$ cat src/rtl/instruction_fetch.sv
// Instruction fetch unit: issues single-outstanding word reads to instruction
// memory, buffers returned words and hands them to decode over a valid/ready
// handshake. Redirects from execute flush the buffer and restart fetch.
//
// Build option: define FETCH_PREFETCH_EN for a 2-entry buffer (one fetch can
// be in flight while a word waits for decode). Without it the buffer holds a
// single entry and no request is issued while that entry is occupied.
module instruction_fetch (
  input  logic        clk,
  input  logic        rst_n,
  output logic        mem_req,
  output logic [11:0] mem_addr,
  input  logic        mem_ack,
  input  logic [11:0] mem_rdata,
  output logic [11:0] instr,
  output logic [11:0] instr_pc,
  output logic        instr_valid,
  input  logic        instr_ready,
  input  logic        redirect,
  input  logic [11:0] redirect_pc
);

`ifdef FETCH_PREFETCH_EN
  localparam logic [1:0] Depth = 2'd2;
`else
  localparam logic [1:0] Depth = 2'd1;
`endif

  // StReq: a request is on the bus. StFull: no request, buffer full.
  // StIdle: no request, space available (transient, next edge issues).
  typedef enum logic [1:0] {StIdle, StReq, StFull} state_e;

  state_e      state_q, state_d;
  logic [11:0] pc_q, pc_d;
  logic        mem_req_q, mem_req_d;
  logic [11:0] mem_addr_q, mem_addr_d;
  logic        stale_q, stale_d;
  logic [1:0]  count_q, count_d;
  logic [11:0] ent0_data_q, ent0_data_d;
  logic [11:0] ent0_pc_q, ent0_pc_d;
`ifdef FETCH_PREFETCH_EN
  logic [11:0] ent1_data_q, ent1_data_d;
  logic [11:0] ent1_pc_q, ent1_pc_d;
`endif

  logic        pop;
  logic        ack_live;
  logic        push;
  logic        outstanding_next;
  logic [1:0]  count_after_pop;
  logic [11:0] pc_src;
  logic        can_issue;

  assign instr_valid = (count_q != 2'd0);
  assign instr       = ent0_data_q;
  assign instr_pc    = ent0_pc_q;
  assign mem_req     = mem_req_q;
  assign mem_addr    = mem_addr_q;

  // Handshake decode, occupancy and issue decision.
  always_comb begin
    pop              = instr_valid && instr_ready;
    // An ack with no request on the bus (e.g. one left over from before reset) is ignored.
    ack_live         = mem_req_q && mem_ack;
    // Stale returns and returns coinciding with a redirect are dropped.
    push             = ack_live && !stale_q && !redirect;
    outstanding_next = mem_req_q && !mem_ack;
    count_after_pop  = count_q - {1'b0, pop};
    count_d          = redirect ? 2'd0 : (count_after_pop + {1'b0, push});
    pc_src           = redirect ? redirect_pc : pc_q;
    // At most one in flight, and a slot must be free for the word it returns.
    can_issue        = !outstanding_next && (count_d < Depth);
  end

  // Stale tracking: a redirect while a request stays in flight poisons its return.
  always_comb begin
    stale_d = stale_q;
    if (redirect && outstanding_next) begin
      stale_d = 1'b1;
    end else if (ack_live) begin
      stale_d = 1'b0;
    end
  end

  // Fetch FSM next state; mem_req follows the StReq state.
  always_comb begin
    state_d = state_q;
    case (state_q)
      StIdle: begin
        if (can_issue) begin
          state_d = StReq;
        end else if (count_d == Depth) begin
          state_d = StFull;
        end
      end
      StReq: begin
        if (!outstanding_next) begin
          if (can_issue) begin
            state_d = StReq;
          end else if (count_d == Depth) begin
            state_d = StFull;
          end else begin
            state_d = StIdle;
          end
        end
      end
      StFull: begin
        if (can_issue) begin
          state_d = StReq;
        end else if (count_d != Depth) begin
          state_d = StIdle;
        end
      end
      default: state_d = StIdle;
    endcase
  end

  // Request address and fetch PC update.
  always_comb begin
    mem_req_d  = (state_d == StReq);
    mem_addr_d = can_issue ? pc_src : mem_addr_q;
    // pc_q always names the next address to fetch; wraps naturally at 12 bits.
    pc_d       = can_issue ? (pc_src + 12'd1) : pc_src;
  end

`ifdef FETCH_PREFETCH_EN
  // Two-entry shift buffer: entry 0 is the head presented to decode.
  always_comb begin
    ent0_data_d = ent0_data_q;
    ent0_pc_d   = ent0_pc_q;
    ent1_data_d = ent1_data_q;
    ent1_pc_d   = ent1_pc_q;
    if (pop) begin
      ent0_data_d = ent1_data_q;
      ent0_pc_d   = ent1_pc_q;
    end
    if (push) begin
      if (count_after_pop == 2'd0) begin
        ent0_data_d = mem_rdata;
        ent0_pc_d   = mem_addr_q;
      end else begin
        ent1_data_d = mem_rdata;
        ent1_pc_d   = mem_addr_q;
      end
    end
  end
`else
  // Single-entry buffer: a push always lands in the only slot.
  always_comb begin
    ent0_data_d = ent0_data_q;
    ent0_pc_d   = ent0_pc_q;
    if (push) begin
      ent0_data_d = mem_rdata;
      ent0_pc_d   = mem_addr_q;
    end
  end
`endif

  // All state, with synchronous active-low reset.
  always_ff @(posedge clk) begin
    if (!rst_n) begin
      state_q     <= StIdle;
      pc_q        <= 12'h000;
      mem_req_q   <= 1'b0;
      mem_addr_q  <= 12'h000;
      stale_q     <= 1'b0;
      count_q     <= 2'd0;
      ent0_data_q <= 12'h000;
      ent0_pc_q   <= 12'h000;
`ifdef FETCH_PREFETCH_EN
      ent1_data_q <= 12'h000;
      ent1_pc_q   <= 12'h000;
`endif
    end else begin
      state_q     <= state_d;
      pc_q        <= pc_d;
      mem_req_q   <= mem_req_d;
      mem_addr_q  <= mem_addr_d;
      stale_q     <= stale_d;
      count_q     <= count_d;
      ent0_data_q <= ent0_data_d;
      ent0_pc_q   <= ent0_pc_d;
`ifdef FETCH_PREFETCH_EN
      ent1_data_q <= ent1_data_d;
      ent1_pc_q   <= ent1_pc_d;
`endif
    end
  end

endmodule

$ cat config.mk
export PLATFORM = asap7
export DESIGN_NAME = instruction_fetch
export DESIGN_NICKNAME = d
export VERILOG_FILES = /design/src/rtl/instruction_fetch.sv
export SDC_FILE = /design/constraint.sdc
export NUM_CORES = 1
export LEC_CHECK = 0
export BUFFER_PORTS_ARGS = -buffer_cell BUFx2_ASAP7_75t_R
export CAP_MARGIN = 20
export CORE_MARGIN = 1
export CORE_UTILIZATION = 59
export CORNER = BC
export DETAILED_ROUTE_END_ITERATION = 10
export HOLD_SLACK_MARGIN = 5.0
export PLACE_DENSITY_LB_ADDON = 0.3
export SLEW_MARGIN = 20
export SYNTH_ARGS = -nofsm -noshare
export SYNTH_HDL_FRONTEND = slang
export SYNTH_SLANG_ARGS = --single-unit
export TNS_END_PERCENT = 5
$ cat constraint.sdc
# times in ps, capacitances in fF
create_clock -name clk -period 350 [get_ports clk]
set_input_delay 70 -clock clk [delete_from_list [all_inputs] [get_ports clk]]
set_output_delay 70 -clock clk [all_outputs]
set_load 10 [all_outputs]
# Word level (Yosys, flattened, before mapping)
# Index checks and enable logic that the tools add are counted.
# totals
register_bits	54
input_bits	29
# classes
n_addsub	3
magnitude_cmp	1
n_eq_ne	5
muxes	13
reduce_logical	14
# op_table
op	n
12-bit two-way mux	2
2-bit two-way mux	8
12-bit by 1-bit adder with 12-bit output (second input constant)	1
1-bit logical AND	7
2-bit by 1-bit equality test with 1-bit output (second input constant)	3
2-bit case mux with 3 select lines	1
1-bit zero test	4
2-bit nonzero test	2
2-bit by 1-bit adder with 2-bit output	1
2-bit equality test (second input constant)	1
2-bit zero test	1
2-bit by 1-bit less-than comparator with 1-bit output (second input constant)	1
1-bit two-way mux	2
2-bit by 1-bit != test with 1-bit output (second input constant)	1
2-bit by 1-bit subtractor with 2-bit output	1

# Longest topological paths before layout
# Gate-level depths: netlist (run 1).
# logic_depth
depth_word	11
ltp_mapped	8
ltp_nobuf	5

# Worst setup path after synthesis (run 1)
# OpenSTA, ideal clock, no wires.
# synth_path
path_type	input to register
startpoint	input port redirect
endpoint	register pc_q[11]
setup_ps	15.2
t_arrival_ps	204.1
t_required_ps	334.8
setup_slack_ps	130.7
cell_stages	7
path_buffers	2
cell_sequence	BUFx6f OR3x2 AOI22x1 AND4x1 BUFx6f AO31x2 AND3x2
# synth_via
elab_chain_len	7
word_cells_on_any_way	9
# synth_rtl
item	line_no	text
from (decl)	19	input logic redirect,
1-bit zero test	66	push = ack_live && !stale_q && !redirect;
1-bit logical AND	66	
2-bit by 1-bit adder with 2-bit output	69	count_d = redirect ? 2'd0 : (count_after_pop + {1'b0, push});
2-bit two-way mux	69	
2-bit by 1-bit less-than comparator with 1-bit output	72	can_issue = !outstanding_next && (count_d < Depth);
1-bit logical AND	72	
12-bit two-way mux *	123	pc_d = can_issue ? (pc_src + 12'd1) : pc_src;
to (signal assigned)	176	pc_q <= pc_d;
to (decl)	34	logic [11:0] pc_q, pc_d;
# Every way passes the cells marked *; elsewhere a longest branch is shown, timed or not.
# A chain may end at the register's enable or synchronous reset.

# Worst setup path in the final report (run 1)
# layout_path
startpoint	register count_q[1]
endpoint	register pc_q[2]
# layout_via
elab_chain_len	8
# layout_rtl
item	line_no	text
from (decl)	38	logic [1:0] count_q, count_d;
from (signal assigned)	180	count_q <= count_d;
2-bit nonzero test	54	assign instr_valid = (count_q != 2'd0);
1-bit logical AND	62	pop = instr_valid && instr_ready;
2-bit by 1-bit subtractor with 2-bit output *	68	count_after_pop = count_q - {1'b0, pop};
2-bit by 1-bit adder with 2-bit output *	69	
2-bit two-way mux *	69	
2-bit by 1-bit less-than comparator with 1-bit output *	72	
1-bit logical AND *	72	
12-bit two-way mux *	123	
# Marks and branches as above.

==> results of run 1 <==
area by class of cell:
class                      instances  share of cell area [%]
timing repair buffer              68                    11.3
tap                               58                    3.79
multi-input combinational        182                    43.0
sequential                        53                    34.6
clock buffer                       8                    2.94
inverter                          44                    4.34
metrics by stage:
stage	utilization (%)	cell area [um^2]	hold slack (ps)	power, mW
floorplan	-	38.7	45.6	0.382
global placement	68.8	43.3	47.3	0.402
detailed placement	68.8	43.3	47.6	0.404
CTS	70.9	44.7	43.6	0.573
global route	70.9	44.7	41.5	0.584
finish	70.9	44.7	44.3	0.570
flip-flops by register name (all words and copies together), names as in the netlist:
register / count
count_q: 2
instr: 12
instr_pc: 12
mem_addr: 12
pc_q: 12
stale_q: 1
state_q: 2
logic make-up (layout without fill, tap and decap cells):
kind of cell              Yosys count  count (layout)  synth area share, %
and+or+nand+nor                   102             102                 25.3
AOI/OAI and AO/OA                  79              79                 24.0
buffers and inverters              65             120                 10.4
DFF                                53              53                 40.0
xor gates and xnor gates            1               1                0.452
worst register-to-register path, delay by kind of cell (launching register included):
kind	cells	stage delay (ps)
DFF	1	60
AOI/OAI and AO/OA	3	84
and+or+nand+nor	2	83
routing by layer:
layer / part of all wire (%) / track usage (%) / vias to the layer above
M6: 0 / 0 / 0
M3: 45 / 14.6 / 152
M4: 11 / 2.88 / 34
M1: - / - / 1114
M7: 0 / 0 / -
M5: 4.1 / 2.58 / 0
M2: 40 / 18.6 / 1406
how the worst max path moves through the flow:
stage | from | slack (ps) | to | depth (start not counted)
2_1_floorplan | redirect | 131 | pc_q[11]$_SDFF_PN0_ | 7
3_3_place_gp | redirect | 83 | pc_q[11]$_SDFF_PN0_ | 7
3_5_place_dp | redirect | 80 | pc_q[2]$_SDFF_PN0_ | 6
4_1_cts | count_q[1]$_SDFF_PN0_ | 126 | pc_q[8]$_SDFF_PN0_ | 5
5_1_grt | count_q[1]$_SDFF_PN0_ | 118 | pc_q[9]$_SDFF_PN0_ | 5
6_report | count_q[1]$_SDFF_PN0_ | 123 | pc_q[2]$_SDFF_PN0_ | 5
placed cells by master, fill, tap and decap left out, drive strengths merged:
cell type | netlist | routed
AND2 | 5 | 5
AND3 | 13 | 13
AND4 | 3 | 3
AND5 | 1 | 1
AO21 | 17 | 17
AO22 | 2 | 2
AO31 | 5 | 5
AOI21 | 1 | 1
AOI22 | 1 | 1
BUF | 21 | 76
DFFHQN | 53 | 53
INV | 44 | 44
NAND2 | 49 | 49
NAND3 | 2 | 2
NOR2 | 6 | 6
NOR3 | 3 | 3
OA21 | 7 | 7
OA211 | 41 | 41
OAI21 | 5 | 5
OR2 | 9 | 9
OR3 | 5 | 5
OR4 | 4 | 4
OR5 | 2 | 2
XNOR2 | 1 | 1
power groups by stage:
stage | combinational, mW | clock (mW) | sequential, mW
final | 0.139 | 0.175 | 0.256
after global placement | 0.138 | 0 | 0.264
after detailed placement | 0.139 | 0 | 0.264
after CTS | 0.139 | 0.177 | 0.256
after global routing | 0.144 | 0.183 | 0.257
after floorplan | 0.118 | 0 | 0.264
==> impl_metrics.env, run 1 <==
export IMPL_outcome="finished, final reports clean"
export IMPL_maxCapViolations=0
export IMPL_internal_power_uw=399
export IMPL_rsz0062_at_grt="no"
export IMPL_critical_path_required_ps=392
export IMPL_grt_usage_pct=7.87
export IMPL_hold_depth=2
export IMPL_tightest_slew_ps=118
export IMPL_synth_cell_types=32
export IMPL_fmax_mhz=4400
export IMPL_skew_ps=4.61
export IMPL_routedWlPerCell_um=1.58
export IMPL_critPathMaxFanout=34
export IMPL_slowest_delay_ps=60
export IMPL_cp_common_cell="AO21x1"
export IMPL_cts_buffer_depth=2
export IMPL_cpMaxStageDelayCell="DFFHQNx1"
export IMPL_r2r_cells=5
export IMPL_viasPerCell=6.55
export IMPL_setup_viol=0
export IMPL_ant_nets=0
export IMPL_vias=2706
export IMPL_fp_row_count=29
export IMPL_grt_max_degree=52
export IMPL_p_clk_share_pct=30.7
export IMPL_hpwl_um=460
export IMPL_switchingPower_uw=171
export IMPL_synthTopCellsByCount="DFFHQNx1, NAND2x1, INVx1"
export IMPL_firstDrtPassIters=4
export IMPL_setup_slack_ps=123
export IMPL_end_kind="register"
export IMPL_ys_flop_type="DFFHQNx1"
export IMPL_yosysTopAreaCell="DFFHQNx1"
export IMPL_r2r_start="count_q[1]$_SDFF_PN0_"
export IMPL_min_to="instr[4]$_SDFFE_PN0P_"
export IMPL_min_from="mem_rdata[4]"
export IMPL_die_width_um=10.1
export IMPL_multiInputGateArea_um2=19.2
export IMPL_finalCriticalPeriod_ps=227
export IMPL_fp_dieArea_um2=102
export IMPL_synthArstFlopShare_pct=0
export IMPL_place_congestion=0.507
export IMPL_cp_start_kind="register"
export IMPL_final_seq_area_um2=15.5
export IMPL_cp_top_family="simple AND/OR/NAND/NOR gates"
export IMPL_power_frac_seq_pct=44.9
export IMPL_critPathBufInv=0
export IMPL_dieHeight_um=10.1
export IMPL_syn_area_um2=38.7
export IMPL_syn_inst=300
export IMPL_cts_tree="done"
export IMPL_grt_pass1_wl_um=1060
export IMPL_fin_setup_tns_ps=0
export IMPL_ys_warn_count=1
export IMPL_wl_m2_um=258
export IMPL_route_detailed_drc=0
export IMPL_synth_fp_nets=329
export IMPL_wl_m3_um=292
export IMPL_hold_class="in2reg"
export IMPL_holdBufCountCts=0
export IMPL_yosysSeqAreaShare_pct=40.0
export IMPL_portBuffers=66
export IMPL_dp_cells=405
export IMPL_h_tree_depth=2
export IMPL_final_nets=383
export IMPL_clkLatencyLatePin_ps=43
export IMPL_core_um2=63.0
export IMPL_grt_pass1_vias=2426
export IMPL_syn_to_final_growth_pct=15.5
export IMPL_numCtsBuffers=5
export IMPL_pwr_share_comb_pct=24.4
export IMPL_initialDrtViolationCount=102
export IMPL_dp_slack_ps=80.0
export IMPL_power_share_switching_pct=29.9
export IMPL_stdcell_count=413
export IMPL_drive_gt1_share_pct=44.8
export IMPL_cts_clk_slew_worst_paths_ps=36
export IMPL_yosysMostFrequentCell="DFFHQNx1"
export IMPL_ctsResizeCount=0
export IMPL_nFillCells=338
export IMPL_synth_area_leaders="DFFHQNx1, OA211x2, NAND2x1, INVx1, AO21x1"
export IMPL_synth_area_per_cell_um2=0.129
export IMPL_initial_utilization_pct=61.4
export IMPL_finalHoldViolations=0
export IMPL_rr_endpoint="pc_q[2]$_SDFF_PN0_"
export IMPL_drv_slew=0
export IMPL_synth_top_area_share_pct=40.0
export IMPL_cp_arrival_ps=270
export IMPL_leakagePower_nw=27.6
export IMPL_cts_setup_buffers=0
export IMPL_max_slew_margin_rel_pct=63.2
export IMPL_grt_ovfl_total=0
export IMPL_antenna_cells=0
export IMPL_reg2reg_slack_ps=123
export IMPL_p_per_area_mw_per_mm2=12800
export IMPL_ioPinCount=67
export IMPL_dr_wl_m4_um=73
export IMPL_vdd_ir_drop_max_mv=4.08
export IMPL_clk_root_buffer_cell="BUFx2"
export IMPL_wirelength_um=652
export IMPL_finalCritPeriodShare_pct=65.0
export IMPL_crit_type="reg2reg"
export IMPL_ys_ff_latch=53
export IMPL_cts_sinks=53
export IMPL_path_cells="AND2x2, AO21x1, OR3x2, AO21x1, OA211x2"
No activity file was read; power rests on OpenSTA's default activity.
==> run 2: changes to the inputs <==
- ABC_AREA: default -> 1
- CORE_UTILIZATION: 59 -> 56
- clock period: 350 -> 220 ps (I/O delays scaled with it)
==> run 2 against run 1 <==
Compared with the run above:
- register-to-register slack lost 120 ps
- total power grew 97%
- count of clock-buffer cells in the layout is the same
- critical path depth grew 6
- routed wire length grew 22%
- flip-flop and latch count is the same
- worst setup slack lost 120 ps
- critical endpoint is now pc_q[7]$_SDFF_PN0_
- largest power group unchanged
==> impl_metrics.env, run 2 <==
export IMPL_cp_arrival_ps=251
export IMPL_yosysMostFrequentCell="DFFHQNx1"
export IMPL_yosys_area_share_simple_pct=22.7
export IMPL_ant_nets=0
export IMPL_ys_warn_count=1
export IMPL_maxCapViolations=0
export IMPL_outcome="finished, final reports clean"
export IMPL_synth_comb_area_leader="compound AO/OA/AOI/OAI gates"
export IMPL_core_um2=75.6
export IMPL_final_cell_area_um2=55.7
export IMPL_numCtsBuffers=5
export IMPL_rr_endpoint="pc_q[7]$_SDFF_PN0_"
export IMPL_clk_root_buffer_cell="BUFx2"
export IMPL_leakagePower_nw=38.0
export IMPL_max_slew_margin_rel_pct=84.2
export IMPL_hold_depth=2
export IMPL_path_cells="NOR2x1, NAND2x2, NAND2x2, AOI21x1, INVx3, NOR2x2, NOR2x2, NOR2x2, BUFx6f, NAND2x1, AOI21x1"
export IMPL_finalCriticalPeriod_ps=217
export IMPL_ys_flop_type="DFFHQNx1"
export IMPL_drv_slew=0
export IMPL_grt_max_degree=25
export IMPL_p_total_mw=1.12
export IMPL_grt_usage_pct=8.55
export IMPL_ys_ff_latch=53
export IMPL_wirelength_um=797
export IMPL_min_from="mem_rdata[1]"
export IMPL_nFillCells=393
export IMPL_finalHoldViolations=0
export IMPL_routedWlPerCell_um=1.54
export IMPL_synth_cell_types=23
export IMPL_most_common_layout_cells="BUFx2, DFFHQNx1, OA21x2"
export IMPL_fmax_mhz=4600
export IMPL_reg2reg_slack_ps=3
export IMPL_syn_to_final_growth_pct=28.4
export IMPL_critical_path_required_ps=254
export IMPL_route_detailed_drc=0
export IMPL_synth_area_leaders="DFFHQNx1, OA21x2, OAI21x1, NAND2x1, AOI21x1"
export IMPL_skew_ps=5.12
export IMPL_tightest_slew_ps=50.7
export IMPL_grt_pass1_wl_um=1270
export IMPL_hpwl_um=605
export IMPL_drive_gt1_share_pct=50.6
export IMPL_grt_pass1_vias=2940
export IMPL_yosysSeqAreaShare_pct=35.7
export IMPL_synth_area_per_cell_um2=0.129
export IMPL_initialDrtViolationCount=59
export IMPL_holdBufCountCts=0
export IMPL_fp_row_count=32
export IMPL_synth_top_area_share_pct=35.7
export IMPL_cts_sinks=53
export IMPL_synth_fp_nets=366
export IMPL_initial_utilization_pct=57.3
export IMPL_synthTopCellsByCount="DFFHQNx1, OA21x2, INVx1"
export IMPL_finalCritPeriodShare_pct=98.8
export IMPL_end_kind="register"
export IMPL_r2r_start="state_q[0]$_SDFF_PN0_"
export IMPL_antenna_cells=0
export IMPL_cp_start_kind="register"
export IMPL_vias=3112
export IMPL_final_nets=481
export IMPL_vdd_ir_drop_max_mv=5.61
export IMPL_die_width_um=10.8
export IMPL_r2r_cells=11
export IMPL_grt_ovfl_total=0
export IMPL_critPathMaxFanout=6
export IMPL_crit_type="reg2reg"
export IMPL_synthArstFlopShare_pct=0
export IMPL_syn_inst=337
export IMPL_fp_dieArea_um2=117
export IMPL_dieHeight_um=10.8
export IMPL_place_congestion=0.529
export IMPL_synthXorXnorAreaFrac_pct=4.81
export IMPL_hold_class="in2reg"
export IMPL_synth_compound_area_share_pct=27.4
export IMPL_h_tree_depth=2
export IMPL_rsz0062_at_grt="yes"
export IMPL_cts_buffer_depth=2
export IMPL_min_to="instr[1]$_SDFFE_PN0P_"
export IMPL_cpMaxStageDelayCell="DFFHQNx2"
export IMPL_final_common_cell="BUFx2"
export IMPL_syn_area_um2=43.3
export IMPL_portBuffers=66
export IMPL_slowest_delay_ps=55
export IMPL_cp_common_cell="NOR2x2"
export IMPL_synth_fa_ha_area_share_pct=0
export IMPL_cts_clk_slew_worst_paths_ps=39
export IMPL_dpl_cell_area_um2=53.1
export IMPL_viasPerCell=6.02
export IMPL_ioPinCount=67
export IMPL_finalCoreUtilization_pct=73.6
export IMPL_clkLatencyLatePin_ps=44
export IMPL_p_per_area_mw_per_mm2=20100
export IMPL_firstDrtPassIters=4
export IMPL_cts_tree="done"
export IMPL_setup_viol=0
export IMPL_yosysTopAreaCell="DFFHQNx1"
[run 2: cells by family (layout without fill, tap and decap cells)]
family,Yosys count,count (layout)
xor gates and xnor gates,13,13
buffers and inverters,69,185
and+or+nand+nor,93,93
DFF,53,53
AOI/OAI and AO/OA,109,109
[run 2: cell type report]
cell class	count	area (um^2)	share of cell area (%)
inverter	52	2.39	4.30
sequential	53	15.5	27.8
tap	64	1.87	3.35
multi-input combinational	215	23.8	42.7
timing repair buffer	125	10.5	18.8
clock buffer	8	1.68	3.01
[run 2: through the flow]
step	setup TNS [ps]	cells	hold slack, ps	setup WS [ps]
final	0	517	10.5	2.73
after global routing	-67.9	517	5.04	-4.73
after detailed placement	-347	502	47.9	-15.5
after CTS	0	511	9.68	0.104
after global placement	-278	502	46.9	-12.5
after floorplan	-549	337	49.6	-28.4
[run 2: worst max-delay path, delay by kind of cell (launching register included)]
family,cells,cell delay (ps)
AOI/OAI and AO/OA,2,30
buffers and inverters,2,31
DFF,1,55
and+or+nand+nor,7,86
[run 2: how the worst max path moves through the flow]
stage / startpoint / to / slack (ps)
2_1_floorplan: state_q[0]$_SDFF_PN0_ / mem_addr[10]$_SDFFE_PN0P_ / -28
3_3_place_gp: redirect / pc_q[7]$_SDFF_PN0_ / -13
3_5_place_dp: redirect / pc_q[7]$_SDFF_PN0_ / -16
4_1_cts: state_q[0]$_SDFF_PN0_ / pc_q[5]$_SDFF_PN0_ / 0.1
5_1_grt: state_q[0]$_SDFF_PN0_ / pc_q[7]$_SDFF_PN0_ / -5
6_report: state_q[0]$_SDFF_PN0_ / pc_q[7]$_SDFF_PN0_ / 3
[run 2: power breakdown]
group / total (mW) / switching, mW / internal, mW
Sequential: 0.418 / 0.0115 / 0.407
Combinational: 0.361 / 0.221 / 0.139
Clock: 0.342 / 0.128 / 0.214
[run 2: repair_timing]
action | in CTS | in global routing
endpoints found under the setup margin | 19 | 25
resized for setup | 0 | 9
cloned | 0 | 2
setup buffers | 1 | 4
pin swaps | 1 | 5
[run 2: layer usage]
metal	track usage, %	vias up	routed length [um]	share of wire (%)
M5	3.00	0	34	4.3
M2	18.1	1633	292	37
M6	0	0	0	0
M3	17.9	154	383	48
M1	-	1287	-	-
M4	2.53	38	86	11
M7	0	-	0	0
==> run 3: changes to the inputs <==
- CORE_UTILIZATION: 56 -> 51
- HOLD_SLACK_MARGIN: 5.0 -> 8.0
- clock period: 220 -> 195 ps (I/O delays scaled with it)
==> run 3 against run 2 <==
Compared with the run above:
- the flow now finishes with violations (setup timing)
- final cell count increased by 1.2%
- clock power decreased by 7.3%
- worst setup slack got worse by 27 ps
- largest cell class unchanged
- cell area increased by 1.0%
- total power increased by 7.6%
- count of clock-buffer cells in the layout unchanged
- sequential share of layout area decreased by 0.27 points
- critical endpoint is now pc_q[3]$_SDFF_PN0_
- hold slack improved by 5.4 ps
==> impl_metrics.env, run 3 (synthesized netlist as in run 2, its figures left out) <==
export IMPL_outcome="finished, violations left"
export IMPL_violations="setup timing"
export IMPL_grt_usage_pct=8.09
export IMPL_p_per_area_mw_per_mm2=21500
export IMPL_antenna_cells=0
export IMPL_whs_ps=15.9
export IMPL_ant_nets=0
export IMPL_maxCapViolations=0
export IMPL_slowest_delay_ps=56
export IMPL_viasPerCell=5.88
export IMPL_finalCritPeriodShare_pct=112
export IMPL_dieHeight_um=11.2
export IMPL_cp_common_cell="NOR2x2"
export IMPL_place_congestion=0.517
export IMPL_leakagePower_nw=38.2
export IMPL_fp_row_count=33
export IMPL_hpwl_um=601
export IMPL_core_um2=81.8
export IMPL_cts_sinks=53
export IMPL_startpoint="state_q[0]$_SDFF_PN0_"
export IMPL_cpMaxStageDelayCell="DFFHQNx2"
export IMPL_min_from="mem_ack"
export IMPL_grt_most_used_layer="M2"
export IMPL_routedWlPerCell_um=1.51
export IMPL_vias=3074
export IMPL_most_common_layout_cells="BUFx2, DFFHQNx1, OA21x2"
export IMPL_syn_to_final_growth_pct=29.7
export IMPL_route_detailed_drc=0
export IMPL_drive_gt1_share_pct=52.1
export IMPL_vdd_ir_drop_max_mv=6.06
export IMPL_firstDrtPassIters=2
export IMPL_grt_max_degree=25
export IMPL_clk_root_buffer_cell="BUFx2"
export IMPL_m2_usage_pct=17.7
export IMPL_use_m3_pct=16.7
export IMPL_max_slew_margin_rel_pct=81.8
export IMPL_hold_class="in2reg"
export IMPL_grt_pass1_vias=3049
export IMPL_final_common_cell="BUFx2"
export IMPL_cts_tree="done"
export IMPL_rsz0062_at_grt="yes"
export IMPL_critPathMaxFanout=6
export IMPL_tightest_slew_ps=58.4
export IMPL_cp_arrival_ps=254
export IMPL_numCtsBuffers=5
export IMPL_setup_slack_ps=-23.8
export IMPL_path_cells="INVx4, NAND2x2, NOR2x2, BUFx6f, OAI21x1, NAND2x1, OAI21x1, NOR2x2, NOR2x2, BUFx4f, NAND2x1, AOI21x1"
export IMPL_grt_use_m4_pct=2.81
export IMPL_grt_ovfl_total=0
export IMPL_cp_start_kind="register"
export IMPL_finalCriticalPeriod_ps=219
export IMPL_die_width_um=11.2
export IMPL_initial_utilization_pct=53.0
export IMPL_p_total_mw=1.21
export IMPL_initialDrtViolationCount=91
export IMPL_ioPinCount=67
export IMPL_setup_viol=26
export IMPL_fp_dieArea_um2=126
export IMPL_drv_slew=0
export IMPL_end_kind="register"
export IMPL_portBuffers=66
export IMPL_cts_buffer_depth=2
export IMPL_cts_clk_slew_worst_paths_ps=35
export IMPL_clkLatencyLatePin_ps=44
export IMPL_finalHoldViolations=0
export IMPL_fmax_mhz=4570
export IMPL_grt_pass1_wl_um=1340
export IMPL_final_nets=485
export IMPL_critical_path_required_ps=231
export IMPL_wirelength_um=789
export IMPL_r2r_start="state_q[0]$_SDFF_PN0_"
export IMPL_skew_ps=4.72
export IMPL_h_tree_depth=2
export IMPL_crit_type="reg2reg"
[run 3: power by group]
group	total (mW)	internal (mW)	switching, mW
combinational	0.417	0.163	0.254
clock	0.317	0.179	0.138
sequential	0.472	0.459	0.0132
[run 3: worst paths after layout]
path / endpoint / slack, ps / depth (start not counted)
worst min register to register: instr_pc[11]$_SDFFE_PN0P_ / 47 / 2
worst min-delay path: stale_q$_SDFFE_PN0P_ / 16 / 3
worst max-delay path: pc_q[3]$_SDFF_PN0_ / -24 / 12
worst max register to register: pc_q[3]$_SDFF_PN0_ / -24 / 12
[run 3: through the flow]
| stage | utilization, % | std cells | TNS, ps | setup slack (ps) | cell area [um^2] |
|---|---|---|---|---|---|
| floorplan | - | 337 | -1190 | -53.4 | 43.4 |
| global placement | 64.5 | 498 | -720 | -32.1 | 52.8 |
| detailed placement | 64.5 | 498 | -756 | -33.2 | 52.8 |
| CTS | 67.5 | 521 | -396 | -18.5 | 55.2 |
| global route | 68.7 | 523 | -771 | -31.8 | 56.2 |
| finish | 68.7 | 523 | -549 | -23.8 | 56.2 |
[run 3: critical path: cells and delay by family, from the launching register on]
| family | cells | cell delay, ps |
|---|---|---|
| AOI/OAI and AO/OA | 3 | 34 |
| buffers and inverters | 3 | 46 |
| DFF | 1 | 56 |
| and+or+nand+nor | 6 | 72 |
[run 3: layer usage]
metal | share of wire (%) | wire [um]
M2 | 39 | 310
M5 | 3.3 | 26
M6 | 0 | 0
M3 | 48 | 378
M7 | 0 | 0
M4 | 9.4 | 74
[run 3: cell type report]
cell class,count,area (um^2)
fillers,428,25.6
multi-input cells,215,24.1
flip-flops and latches,53,15.5
repair buffers,129,11.0
inverters,52,2.39
well taps,66,1.92
clock buffers,8,1.31
[run 3: repair_timing]
item	CTS	global route
endpoints found under the setup margin	26	26
gates resized for setup	3	13
setup buffers	2	2
cloned	1	0
pin swaps	3	15
endpoints found under the hold margin	12	0
hold buffers	12	0
